### src/rtl/enc_block2.sv
// rtl/enc_block2.sv - 16-bit data to 34-bit diagonal/column parity codeword encoder, two-stage pipeline
// Optional single-bit error injection is compiled in when ENC_ERR_INJECT_EN is defined.
module enc_block2 (
  input  logic        clk,
  input  logic        rst_n,
  input  logic [15:0] in_data,
  input  logic        in_valid,
  output logic        in_ready,
  output logic [33:0] out_cw,
  output logic        out_valid,
  input  logic        out_ready,
  input  logic        inj_en,
  input  logic [5:0]  inj_pos,
  output logic [15:0] cw_count
);

  // Stage S1: accepted data word, waiting to be encoded into S2.
  logic        s1_valid;
  logic [15:0] s1_data;

  // Stage S2: encoded codeword presented downstream.
  logic        s2_valid;
  logic [33:0] s2_cw;

  // Handshake helpers.
  logic        accept;
  logic        xfer;
  logic        s2_load;

  // Nibble bits, index 1..4 = most to least significant bit of the nibble.
  logic [4:1]  nib_a;
  logic [4:1]  nib_b;
  logic [4:1]  nib_c;
  logic [4:1]  nib_e;

  // Check bits.
  logic [4:1]  par;
  logic [6:1]  diag;
  logic        hi_a, lo_a, hi_b, lo_b, hi_c, lo_c, hi_e, lo_e;

  // Clean codeword and the codeword actually loaded into S2.
  logic [33:0] enc_cw;
  logic [33:0] s2_next_cw;

`ifdef ENC_ERR_INJECT_EN
  // Injection request travels with its word through S1.
  logic        s1_inj_en;
  logic [5:0]  s1_inj_pos;
`else
  // Injection ports are kept for pin compatibility but have no effect.
  logic        inj_unused;
  assign inj_unused = ^{inj_en, inj_pos};
`endif

  // S2 can take a new value whenever it is empty or its word leaves this cycle.
  assign s2_load   = !s2_valid || out_ready;
  assign in_ready  = !s1_valid || !s2_valid || out_ready;
  assign accept    = in_valid && in_ready;
  assign xfer      = s2_valid && out_ready;
  assign out_valid = s2_valid;
  assign out_cw    = s2_cw;

  // Split the S1 word into named nibbles: bit 1 is the nibble MSB.
  always_comb begin
    nib_a = '0;
    nib_b = '0;
    nib_c = '0;
    nib_e = '0;
    for (int k = 1; k <= 4; k++) begin
      nib_a[k] = s1_data[4 - k];
      nib_b[k] = s1_data[8 - k];
      nib_c[k] = s1_data[12 - k];
      nib_e[k] = s1_data[16 - k];
    end
  end

  // Compute row parities, diagonal checks and per-nibble column checks.
  always_comb begin
    par = '0;
    for (int k = 1; k <= 4; k++) begin
      par[k] = nib_a[k] ^ nib_b[k] ^ nib_c[k] ^ nib_e[k];
    end

    diag    = '0;
    diag[1] = nib_a[1] ^ nib_b[2] ^ nib_c[1] ^ nib_e[2];
    diag[2] = nib_b[1] ^ nib_a[2] ^ nib_c[2] ^ nib_e[1];
    diag[3] = nib_a[3] ^ nib_b[4] ^ nib_c[3] ^ nib_e[4];
    diag[4] = nib_b[3] ^ nib_a[4] ^ nib_c[4] ^ nib_e[3];
    diag[5] = nib_a[2] ^ nib_b[3] ^ nib_c[2] ^ nib_e[3];
    diag[6] = nib_b[2] ^ nib_a[3] ^ nib_c[3] ^ nib_e[2];

    hi_a = nib_a[1] ^ nib_a[3];
    lo_a = nib_a[2] ^ nib_a[4];
    hi_b = nib_b[1] ^ nib_b[3];
    lo_b = nib_b[2] ^ nib_b[4];
    hi_c = nib_c[1] ^ nib_c[3];
    lo_c = nib_c[2] ^ nib_c[4];
    hi_e = nib_e[1] ^ nib_e[3];
    lo_e = nib_e[2] ^ nib_e[4];
  end

  // Assemble the codeword in the layout the downstream decoder expects.
  always_comb begin
    enc_cw        = '0;
    enc_cw[15:0]  = s1_data;
    enc_cw[16]    = lo_a;
    enc_cw[17]    = hi_a;
    enc_cw[18]    = par[1];
    enc_cw[19]    = diag[1];
    enc_cw[20]    = lo_b;
    enc_cw[21]    = hi_b;
    enc_cw[22]    = par[2];
    enc_cw[23]    = diag[2];
    enc_cw[24]    = lo_c;
    enc_cw[25]    = hi_c;
    enc_cw[26]    = par[3];
    enc_cw[27]    = diag[3];
    enc_cw[28]    = lo_e;
    enc_cw[29]    = hi_e;
    enc_cw[30]    = par[4];
    enc_cw[31]    = diag[4];
    enc_cw[32]    = diag[5];
    enc_cw[33]    = diag[6];
  end

  // Apply the latched injection; out-of-range positions leave the codeword clean.
  always_comb begin
    s2_next_cw = enc_cw;
`ifdef ENC_ERR_INJECT_EN
    if (s1_inj_en && (s1_inj_pos < 6'd34)) begin
      s2_next_cw = enc_cw ^ (34'd1 << s1_inj_pos);
    end
`endif
  end

  // S1 register: loads on accept, empties when its word moves into S2.
  always_ff @(posedge clk or negedge rst_n) begin
    if (!rst_n) begin
      s1_valid <= 1'b0;
      s1_data  <= '0;
    end else if (accept) begin
      s1_valid <= 1'b1;
      s1_data  <= in_data;
    end else if (s2_load) begin
      s1_valid <= 1'b0;
    end
  end

`ifdef ENC_ERR_INJECT_EN
  // Injection latches share S1's load condition so they stay aligned with the word.
  always_ff @(posedge clk or negedge rst_n) begin
    if (!rst_n) begin
      s1_inj_en  <= 1'b0;
      s1_inj_pos <= '0;
    end else if (accept) begin
      s1_inj_en  <= inj_en;
      s1_inj_pos <= inj_pos;
    end
  end
`endif

  // S2 register: holds while stalled, otherwise takes S1's encoded word (or empties).
  always_ff @(posedge clk or negedge rst_n) begin
    if (!rst_n) begin
      s2_valid <= 1'b0;
      s2_cw    <= '0;
    end else if (s2_load) begin
      s2_valid <= s1_valid;
      if (s1_valid) begin
        s2_cw <= s2_next_cw;
      end
    end
  end

  // Delivered-codeword counter, wraps naturally at 16 bits.
  always_ff @(posedge clk or negedge rst_n) begin
    if (!rst_n) begin
      cw_count <= '0;
    end else if (xfer) begin
      cw_count <= cw_count + 16'd1;
    end
  end

endmodule

### config.mk
export PLATFORM = ihp-sg13g2
export DESIGN_NAME = enc_block2
export DESIGN_NICKNAME = d
export VERILOG_FILES = /design/src/rtl/enc_block2.sv
export SDC_FILE = /design/constraint.sdc
export NUM_CORES = 1
export LEC_CHECK = 0
export BUFFER_PORTS_ARGS = -buffer_cell sg13g2_buf_4
export CELL_PAD_IN_SITES_DETAIL_PLACEMENT = 1
export CELL_PAD_IN_SITES_GLOBAL_PLACEMENT = 1
export CORE_UTILIZATION = 47
export CTS_CLUSTER_DIAMETER = 60
export DETAILED_ROUTE_END_ITERATION = 12
export PLACE_DENSITY = 0.93
export SLEW_MARGIN = 20
export SYNTH_ARGS = -nofsm -noshare
export SYNTH_HDL_FRONTEND = slang
export SYNTH_SLANG_ARGS = --single-unit
### constraint.sdc
create_clock -name clk -period 2.74 [get_ports clk]
set_input_delay 0.137 -clock clk [delete_from_list [all_inputs] [get_ports clk]]
set_output_delay 0.137 -clock clk [all_outputs]
set_load 0.01 [all_outputs]
== Word level (Yosys, flattened, before mapping) ==
Index checks and enable logic that the tools add are counted.

* Flip-flop bits (word level): 68

* Mux-type cells: 2
* Add/subtract/negate cells: 1
* Bitwise gates (word level): 38
* Reduce and logical (&&, ||, !) cells: 9

{| class="wikitable"
|+ Operators with widths
! kind !! count
|-
| 1-bit bitwise XOR || 38
|-
| 16-bit by 1-bit adder with 16-bit output, second input constant || 1
|-
| 1-bit logical OR || 3
|-
| 1-bit logical AND || 2
|-
| 1-bit zero test || 2
|-
| 1-bit 2-to-1 mux || 2
|-
| 2-bit AND reduction || 1
|-
| 2-bit nonzero test || 1
|}

== Depth between registers and ports, before layout ==
Gate-level depths: netlist (run 1).

* Depth after elaboration: 5
* Mapped depth: 5
* Gate-level depth less buffers: 4

== Least setup slack after synthesis (run 1) ==
No wires, ideal clock.

* Kind: reg-to-reg
* From: register s2_valid, in the netlist out_valid
* To: register cw_count[15]
* Data required time: 2.617 ns
* Cell stages (with the launch flop): 5
* Library setup time: 0.123 ns
* Arrival time: 1.044 ns
* Setup slack: 1.573 ns
* Cells stage by stage: dfrbpq_1 nand4_1 nor4_2 nand4_1 xnor2_1

* Word-level cells in the longest chain between the ends: 1

{| class="wikitable"
|+ RTL lines
! what !! RTL line !! source
|-
| from (decl) || 22 || <nowiki>logic s2_valid;</nowiki>
|-
| from (signal assigned) || 168 || <nowiki>s2_valid <= s1_valid;</nowiki>
|-
| 1-bit logical AND || 59 || <nowiki>assign xfer = s2_valid && out_ready;</nowiki>
|-
| to (signal assigned) || 180 || <nowiki>cw_count <= cw_count + 16'd1;</nowiki>
|-
| to (decl) || 14 || <nowiki>output logic [15:0] cw_count</nowiki>
|}

Every way passes these cells.
A chain may end at the register's enable or synchronous reset.

== Worst setup path in the final report (run 1) ==
* From: register s2_valid, in the netlist out_valid
* To: register s1_data[15]

* Word-level cells in the longest chain between the ends: 4

{| class="wikitable"
|+ RTL lines
! what !! RTL line !! source
|-
| 1-bit zero test || 57 || <nowiki>assign in_ready = !s1_valid || !s2_valid || out_ready;</nowiki>
|-
| 1-bit logical OR (2 in series) || 57 ||
|-
| 1-bit logical AND || 58 || <nowiki>assign accept = in_valid && in_ready;</nowiki>
|-
| to (signal assigned) || 143 || <nowiki>s1_data <= in_data;</nowiki>
|-
| to (decl) || 19 || <nowiki>logic [15:0] s1_data;</nowiki>
|}

Every way passes these cells.

==> results of run 1 <==
power groups by stage:
stage	combinational [uW]	sequential, uW	clock (uW)
global placement	593	1790	0
finish	637	1800	736
floorplan	231	1810	0
CTS	639	1800	742
global route	691	1830	792
detailed placement	619	1810	0
flip-flops by register name, summed over array words and instances (netlist names):
signal	count
out_cw	34
cw_count	16
s1_data	16
out_valid	1
s1_valid	1
layout by cell type (no fill, tap or decap):
master          n
buf_4          72
dfrbpq_1       68
mux2_1         34
xnor2_1        33
nand2_1        25
buf_1          21
dlygate4sd3_1  19
o21ai_1        16
buf_8          16
inv_1          13
xor2_1          9
nand4_1         5
nand3_1         5
nand2b_1        3
nor2_1          2
nor4_2          2
nand3b_1        1
and4_1          1
nor3_1          1
stage by stage:
stage                      util  std cells  total power [uW]  cell area, um2  setup slack [ps]
after floorplan               -        212              2040            5160              1570
after global placement    0.592        298              2390            6290              1410
after detailed placement  0.592        298              2420            6290              1360
after CTS                 0.661        344              3180            7030              1350
after global routing      0.664        346              3310            7060              1200
final                     0.664        346              3170            7060              1270
worst max-delay path: stages, from the launching register on:
cell      delay (ps)
dfrbpq_1         250
nand3b_1         190
nand2_1          210
buf_1            190
buf_1            250
mux2_1           250
Yosys cell counts (2+ instances only):
cell      number  area share
nand4_1        5       0.011
nand3_1        5      0.0088
xnor2_1       33       0.093
nor2_1         2      0.0028
dfrbpq_1      68        0.65
nor4_2         2      0.0084
nand2b_1       3      0.0053
xor2_1         9       0.025
o21ai_1       16       0.028
buf_1          5      0.0070
mux2_1        34        0.12
nand2_1       25       0.035
cells by family after synthesis:
logic type	share of synthesized area
buf+inv	0.00985
xor+xnor	0.118
compound gates	0.0281
simple gates	0.0781
flops	0.646
mux	0.120
what timing repair did:
item                                   CTS  global route
gates resized for setup                  0             0
setup buffers                            0             0
hold buffers                            17             2
endpoints found under the hold margin   18             2
cell type report:
| cell class | count | share of cell area |
|---|---|---|
| clock inverter | 12 | 0.00925 |
| sequential | 68 | 0.472 |
| inverter | 1 | 0.000771 |
| clock buffer | 17 | 0.0555 |
| timing repair buffer | 111 | 0.211 |
| multi-input combinational | 137 | 0.251 |
path summary, 6_finish.rpt:
kind / from / end / slack, ps / cells past startpoint
worst max-delay path: out_valid / s1_data[15] / 1270 / 5
worst min-delay path: cw_count[15] / cw_count[15] / 280 / 1
worst max register to register: out_valid / s1_data[15] / 1270 / 5
worst min register to register: cw_count[15] / cw_count[15] / 280 / 1
max in group asynchronous: rst_n / out_cw[9] / 1600 / 5
min in group asynchronous: rst_n / s1_data[4] / 390 / 2
routing by layer:
layer | routed length (um) | track usage | vias up
Metal4 | 242 | 0.00240 | 0
Metal2 | 6650 | 0.236 | 928
Metal3 | 3980 | 0.103 | 35
Metal5 | 0 | 0 | -
Metal1 | - | - | 1046
==> metrics.md, run 1 <==
| Metric | Value |
|---|---|
| Status | `finished with violations` |
| Failing checks | `max-fanout violations` |
| PD cells | `449 mW/mm2` |
| Well Taps | `0` |
| Reg area | `0.00333 mm2` |
| Vias in the first global route | `2174` |
| Core footprint | `0.0106 mm2` |
| Worst VDD drop | `2.89 mV` |
| CTS tree | `built` |
| Number of vias per cell | `5.81` |
| Fin. Hold Viols | `0` |
| CP arrival | `1670 ps` |
| Final Setup Violations | `0` |
| Yosys cell types | `17` |
| WHS | `283 ps` |
| Critical path class | `flip-flop to flip-flop` |
| Die area | `0.0195 mm2` |
| Num ports | `79` |
| Crit path required time | `2940 ps` |
| Flop pwr share | `0.567` |
| Syn nets | `239` |
| Antenna Nets Post-Route | `0` |
| Root Driver | `buf_4` |
| Chip height | `140 um` |
| Filler cells | `575` |
| P&R area growth vs syn | `36.9%` |
| Unrepaired setup endpoints after global routing | `false` |
| Main flop type after synthesis | `dfrbpq_1` |
| Rows | `27` |
| Antenna fix cells | `0` |
| Min Tclk post-route | `1470 ps` |
| Clock network power share | `0.232` |
| Port buffer count | `71` |
| Period utilisation layout | `0.535` |
| Mapped Cells | `212` |
| Layout cell share with drive strength beyond 1 | `0.260` |
| Internal | `2480 uW` |
| Max-fanout violation count | `1` |
| Num Clock Sinks | `68` |
| Leakage power | `0.256 uW` |
| Clock slew at reported path FFs | `30 ps` |
| Num CTS Buffers | `17` |
| First-pass GRT wire length | `16800 um` |
| Final TNS setup | `0 ps` |
| Fmax | `683 MHz` |
| Clk Latency, worst-skew pair | `330 ps` |
| Initial core utilization | `0.485` |
| Pin count of the biggest net entering global routing | `17` |
| H-tree depth | `4` |
| Max Cap Violations | `0` |
| DPL Wire Length | `7600 um` |
| Switch share | `0.217` |
| Combinational share of power | `0.201` |
| Synth warnings | `1` |
| Hold Crit Class | `flip-flop to flip-flop` |
| Via count | `2009` |
| Slew HR | `0.844` |
| Syn Std Cell Area | `0.00516 mm2` |
| Multi-input logic area | `0.00177 mm2` |
| Clock skew | `6.28 ps` |
| NetSw | `687 uW` |
| Avg Cell Area, Syn | `24.3 um2` |
| Aggregate global routing overflow | `0` |
| Drt total wl | `10900 um` |
| Setup crit end kind | `flip-flop` |
| Clock Tree Buf Depth | `2` |
| GP Congestion | `0.494` |
| Initial antenna violation count | `0` |
| CP Launch Type | `flip-flop` |
| Synthesized flop and latch total | `68` |
| Die width | `140 um` |
| Routed len/inst | `31.4 um` |
| Nets | `363` |
| DRT Pass-1 Iters | `4` |
| DRC | `0` |
| Sequential area share after synthesis | `0.646` |
| CP Max Fanout | `8` |
| Iteration-0 DRC Markers | `119` |
| Slew @ Worst Pin | `390 ps` |
| GRT Util Overall | `0.0811` |
| Pins over their slew limit | `0` |
Power figures use the tool's default switching activity.
==> run 2, diff against run 1 <==
CORE_UTILIZATION = 44   (was 47)
PLACE_DENSITY = 0.88   (was 0.93)
clock period = 1.4 ns   (was 2.74 ns; I/O delays follow)
==> run 2 against run 1 <==
Net effect:
- the flow still finishes with violations (max-fanout violations)
- count of clock-buffer cells in the layout is the same
- combinational power grew 95%
- maximum frequency grew 17%
- critical endpoint is now cw_count[15]
==> metrics.md, run 2 (synthesis gave the netlist of run 1 again) <==
| Metric | Value |
|---|---|
| CP arrival | `1460 ps (-210 ps)` |
| Chip height | `143 um (+2.5%)` |
| H-tree depth | `4 (unchanged)` |
| CTS tree | `built` |
| Critical path class | `flip-flop to flip-flop` |
| Min Tclk post-route | `1250 ps (-213 ps)` |
| Max-fanout violation count | `1 (unchanged)` |
| Filler cells | `648 (+13%)` |
| Hold_sp | `cw_count[15]` |
| PostCTS Resize Cnt | `0 (unchanged)` |
| Layout cell share with drive strength beyond 1 | `0.265 (+0.00467)` |
| Port buffer count | `71 (unchanged)` |
| CP Max Fanout | `7 (-1)` |
| Vias in the first global route | `2254 (+3.7%)` |
| Well Taps | `0 (unchanged)` |
| Antenna fix cells | `0 (unchanged)` |
| Aggregate global routing overflow | `0 (unchanged)` |
| Max reg flops | `34 (unchanged)` |
| Flop pwr share | `0.568 (about the same)` |
| Leakage power | `0.296 uW (+16%)` |
| PD cells | `864 mW/mm2 (+92%)` |
| Clock skew | `3.18 ps (-3.10 ps)` |
| Slew HR | `0.900 (+0.0555)` |
| Final Setup Violations | `0 (unchanged)` |
| Max Cap Violations | `0 (unchanged)` |
| Worst VDD drop | `6.97 mV (+140%)` |
| Clk Latency, worst-skew pair | `330 ps (about the same)` |
| Commonest cells after routing, fill and taps aside | `72 x buf_4, 68 x dfrbpq_1, 34 x mux2_1, 33 x xnor2_1, 26 x buf_1` |
| Clock slew at reported path FFs | `30 ps (about the same)` |
| Worst hold stages | `1 (unchanged)` |
| Via count | `1976 (-1.6%)` |
| Failing checks | `max-fanout violations` |
| Iteration-0 DRC Markers | `134 (+13%)` |
| Nets | `372 (+2.5%)` |
| Initial antenna violation count | `0 (unchanged)` |
| Clock network power share | `0.232 (about the same)` |
| Crit path required time | `1610 ps (-1330 ps)` |
| Num CTS Buffers | `17 (unchanged)` |
| Num Clock Sinks | `68 (unchanged)` |
| Antenna Nets Post-Route | `0 (unchanged)` |
| Num ports | `79 (unchanged)` |
| Pin count of the biggest net entering global routing | `17 (unchanged)` |
| Pwr Total | `6180 uW (+95%)` |
| DRT Pass-1 Iters | `4 (unchanged)` |
| Die area | `0.0205 mm2 (+5.1%)` |
| CP Launch Type | `flip-flop` |
| NetSw | `1300 uW (+90%)` |
| Unrepaired setup endpoints after global routing | `false` |
| GRT Util Overall | `0.0736 (-0.00747)` |
| Period utilisation layout | `0.894 (+0.360)` |
| DPL Wire Length | `7490 um (-1.5%)` |
| P&R area growth vs syn | `38.6%` |
| R2r worst-path depth | `5 (unchanged)` |
| Initial core utilization | `0.453 (-0.0319)` |
| Final Util | `0.628 (-0.0361)` |
| Fin. Hold Viols | `0 (unchanged)` |
| Number of vias per cell | `5.57 (-4.1%)` |
| Core footprint | `0.0114 mm2 (+7.0%)` |
| Clock Tree Buf Depth | `2 (unchanged)` |
| Routed len/inst | `28.8 um (-8.3%)` |
| Crit path from | `out_valid` |
| Internal | `4870 uW (+96%)` |
| Final TNS setup | `0 ps (unchanged)` |
| Slew @ Worst Pin | `251 ps (-139 ps)` |
| Hold Crit Class | `flip-flop to flip-flop` |
| Combinational share of power | `0.200 (about the same)` |
| Rows | `28 (+3.7%)` |
| GP Congestion | `0.500 (+1.3%)` |
| Drt total wl | `10200 um (-5.9%)` |
| Setup crit end kind | `flip-flop` |
| First-pass GRT wire length | `16200 um (-3.4%)` |
| DRC | `0 (unchanged)` |
| Pins over their slew limit | `0 (unchanged)` |
| Root Driver | `buf_4` |
| Reg2reg start | `out_valid` |
| Status | `finished with violations` |
| Fmax | `799 MHz (+17%)` |
| Most common cell after layout, fill and taps aside | `buf_4` |
| Switch share | `0.211 (-0.00569)` |
| Die width | `143 um (+2.5%)` |
==> run 2: timing repair <==
item	in CTS	in global routing
endpoints found under the hold margin	21	0
hold buffers	19	0
setup buffers	0	0
==> run 2: final cells by class <==
| cell class | count | area, um2 | share of cell area |
|---|---|---|---|
| timing repair buffer | 120 | 1580 | 0.221 |
| clock buffer | 17 | 392 | 0.0548 |
| clock inverter | 12 | 65.3 | 0.00914 |
| sequential | 68 | 3330 | 0.466 |
| inverter | 1 | 5.44 | 0.000761 |
| multi-input combinational | 137 | 1770 | 0.248 |
==> run 2: path summary, 6_finish.rpt <==
path                                end  slack (ps)
setup / recovery           cw_count[15]         150
max in group asynchronous    out_cw[23]         570
min in group asynchronous     out_cw[5]         320
hold / removal             cw_count[15]         280
hold reg to reg            cw_count[15]         280
setup reg to reg           cw_count[15]         150
==> run 2: worst max-delay path, stage by stage, from the launching register on <==
cell and delay, ps:
dfrbpq_1 260, nand4_1 130, buf_1 160, nor4_2 280
nand4_1 190, xnor2_1 120
==> run 2: metal layers <==
metal	vias up	wire [um]	GRT usage
Metal1	1051	-	-
Metal5	-	3	0
Metal2	911	6370	0.209
Metal3	12	3830	0.0983
Metal4	2	27	0
==> run 2: power by group through the flow <==
stage               registers (uW)  logic, uW  clock network, uW
detailed placement            3540       1210                  0
global route                  3560       1350               1540
CTS                           3520       1250               1460
global placement              3520       1170                  0
floorplan                     3540        451                  0
finish                        3510       1240               1430
==> run 2: stage by stage <==
step                worst slack, ps  hold slack (ps)  std cells  cell area [um2]
global placement                223              236        307             6380
detailed placement              162              238        307             6380
floorplan                       233              167        212             5160
finish                          148              283        355             7150
global route                   26.2              289        355             7150
CTS                             133              274        355             7150
==> run 3, diff against run 2 <==
CTS_BUF_LIST = sg13g2_buf_8 sg13g2_buf_16   (was not set)
==> run 3 against run 2 <==
Net effect:
- the flow still finishes with violations (max-fanout violations)
- global-route usage grew 0.35 points
- sequential power is essentially flat
- non-clock buffer count is the same
- hold slack lost 1.4 ps
- clock skew grew 3.9 ps
- die area is the same
- highest routed layer is now Metal4
==> metrics.md, run 3 (synthesis gave the netlist of run 1 again) <==
| Metric | Value |
|---|---|
| Fmax | `802 MHz (+0.44%)` |
| Max reg flops | `34 (unchanged)` |
| Core footprint | `0.0114 mm2 (unchanged)` |
| Num Clock Sinks | `68 (unchanged)` |
| Initial antenna violation count | `0 (unchanged)` |
| Port buffer count | `71 (unchanged)` |
| Crit-path cells | `nand4_1 -> buf_1 -> nor4_2 -> nand4_1 -> xnor2_1` |
| Critical path class | `flip-flop to flip-flop` |
| Pins over their slew limit | `0 (unchanged)` |
| PostCTS Resize Cnt | `0 (unchanged)` |
| CP Depth | `5 (unchanged)` |
| GRT Util Overall | `0.0771 (+0.00353)` |
| Clock slew at reported path FFs | `30 ps (about the same)` |
| Routed len/inst | `30.1 um (+4.4%)` |
| R2r worst-path depth | `5 (unchanged)` |
| Worst VDD drop | `9.37 mV (+34%)` |
| Antenna Nets Post-Route | `0 (unchanged)` |
| Initial core utilization | `0.453 (unchanged)` |
| Well Taps | `0 (unchanged)` |
| Antenna fix cells | `0 (unchanged)` |
| Slew HR | `0.888 (-0.0121)` |
| Worst path max stage delay | `250 ps (-30 ps)` |
| Number of vias per cell | `5.59 (+0.46%)` |
| Most common cell after layout, fill and taps aside | `buf_4` |
| CTS tree | `built` |
| Final TNS setup | `0 ps (unchanged)` |
| Max-fanout violation count | `1 (unchanged)` |
| Chip height | `143 um (unchanged)` |
| Most frequent cell on the critical path | `nand4_1` |
| Clk Latency, worst-skew pair | `290 ps (-40 ps)` |
| Worst path bufs/invs | `1 (unchanged)` |
| Slew @ Worst Pin | `282 ps (+30.5 ps)` |
| Iteration-0 DRC Markers | `128 (-4.5%)` |
| Fin area | `0.00751 mm2 (+5.0%)` |
| DRC | `0 (unchanged)` |
| Pin count of the biggest net entering global routing | `17 (unchanged)` |
| Max Cap Violations | `0 (unchanged)` |
| Fin. Hold Viols | `0 (unchanged)` |
| Aggregate global routing overflow | `0 (unchanged)` |
| CP Max Fanout | `7 (unchanged)` |
| GP Congestion | `0.500 (unchanged)` |
| Root Driver | `buf_8` |
| CP arrival | `1420 ps (-40 ps)` |
| Num ports | `79 (unchanged)` |
| Min Tclk post-route | `1250 ps (-5.43 ps)` |
| P&R area growth vs syn | `45.6%` |
| Setup ws final | `153 ps (+5.43 ps)` |
| Drt total wl | `10700 um (+4.4%)` |
| Place WS | `162 ps (unchanged)` |
| Worst path top cell family by delay | `simple AND/OR/NAND/NOR gates` |
| Rows | `28 (unchanged)` |
| H-tree depth | `4 (unchanged)` |
| Layout cell share with drive strength beyond 1 | `0.265 (unchanged)` |
| First-pass GRT wire length | `16700 um (+3.1%)` |
| DRT Pass-1 Iters | `4 (unchanged)` |
| Period utilisation layout | `0.891 (-0.00388)` |
| Num CTS Buffers | `17 (unchanged)` |
| PD cells | `958 mW/mm2 (+11%)` |
| Vias in the first global route | `2238 (-0.71%)` |
| WL Metal4 | `23 um (-15%)` |
| Die width | `143 um (unchanged)` |
| Clock Tree Buf Depth | `2 (unchanged)` |
| Hold Crit Class | `flip-flop to flip-flop` |
| Clock skew | `7.09 ps (+3.91 ps)` |
| Failing checks | `max-fanout violations` |
| Crit path required time | `1570 ps (-40 ps)` |
| Leakage power | `0.285 uW (-3.6%)` |
| DPL Wire Length | `7490 um (unchanged)` |
| Setup crit end kind | `flip-flop` |
| Slowest CP cell | `nor4_2` |
| CP Launch Type | `flip-flop` |
| Commonest cells after routing, fill and taps aside | `71 x buf_4, 68 x dfrbpq_1, 34 x mux2_1, 33 x xnor2_1, 26 x buf_1` |
| Die area | `0.0205 mm2 (unchanged)` |
| Worst hold stages | `1 (unchanged)` |
| Status | `finished with violations` |
| Wl on Metal2 | `6780 um (+6.5%)` |
| Unrepaired setup endpoints after global routing | `false` |
| Nets | `372 (unchanged)` |
| Setup bufs post-CTS | `0 (unchanged)` |
| Via count | `1985 (+0.46%)` |
| Area after DPL | `0.00638 mm2 (unchanged)` |
| Final Setup Violations | `0 (unchanged)` |
| Metal3 WL | `3870 um (+1.1%)` |
-- run 3: cell count changes in the layout (fill, tap and decap cells not counted) --
cell / before / now
buf_16: 0 / 16
buf_4: 72 / 71
buf_8: 17 / 2
-- run 3: per-stage QoR --
stage | cells | utilization | total power (uW) | hold slack [ps]
2_1_floorplan | 212 | - | 3990 | 167
3_3_place_gp | 307 | 0.561 | 4690 | 236
3_5_place_dp | 307 | 0.561 | 4750 | 238
4_1_cts | 355 | 0.660 | 7220 | 289
5_1_grt | 355 | 0.660 | 7480 | 298
6_report | 355 | 0.660 | 7190 | 281
-- run 3: layer usage --
| layer | up-vias | track usage | part of all wire |
|---|---|---|---|
| Metal2 | 912 | 0.224 | 0.64 |
| Metal1 | 1067 | - | - |
| Metal3 | 6 | 0.0993 | 0.36 |
| Metal4 | 0 | 0 | 0.0022 |
| Metal5 | - | 0 | 0 |
-- run 3: worst reg2reg max path: cells and delay by family (launching register included) --
family                 cells  stage delay [ps]
AND/OR/NAND/NOR            3              610
flip-flops                 1              240
buffers and inverters      1              170
XOR/XNOR                   1              120
-- run 3: power breakdown --
| part | switching (uW) | internal, uW | total [uW] |
|---|---|---|---|
| sequential | 270 | 3250 | 3520 |
| clock | 694 | 1730 | 2430 |
| combinational | 502 | 744 | 1250 |
| total | 1470 | 5720 | 7190 |
-- run 3: repair_timing --
action                                  CTS  global route
endpoints found under the hold margin    21             0
hold buffers                             19             0
endpoints found under the setup margin    0             1
-- run 3: final cells by class --
| class | count | area, um2 |
|---|---|---|
| multi-input combinational | 137 | 1770 |
| fill | 620 | 3870 |
| inverter | 1 | 5.44 |
| timing repair buffer | 120 | 1580 |
| sequential | 68 | 3330 |
| clock inverter | 12 | 65.3 |
| clock buffer | 17 | 749 |
-- run 3: final timing paths --
path                         startpoint           end  slack (ps)
max                           out_valid  cw_count[15]         150
min                        cw_count[15]  cw_count[15]         280
max reg2reg                   out_valid  cw_count[15]         150
min reg2reg                cw_count[15]  cw_count[15]         280
max in group asynchronous         rst_n    out_cw[25]         570
min in group asynchronous         rst_n     out_cw[5]         340
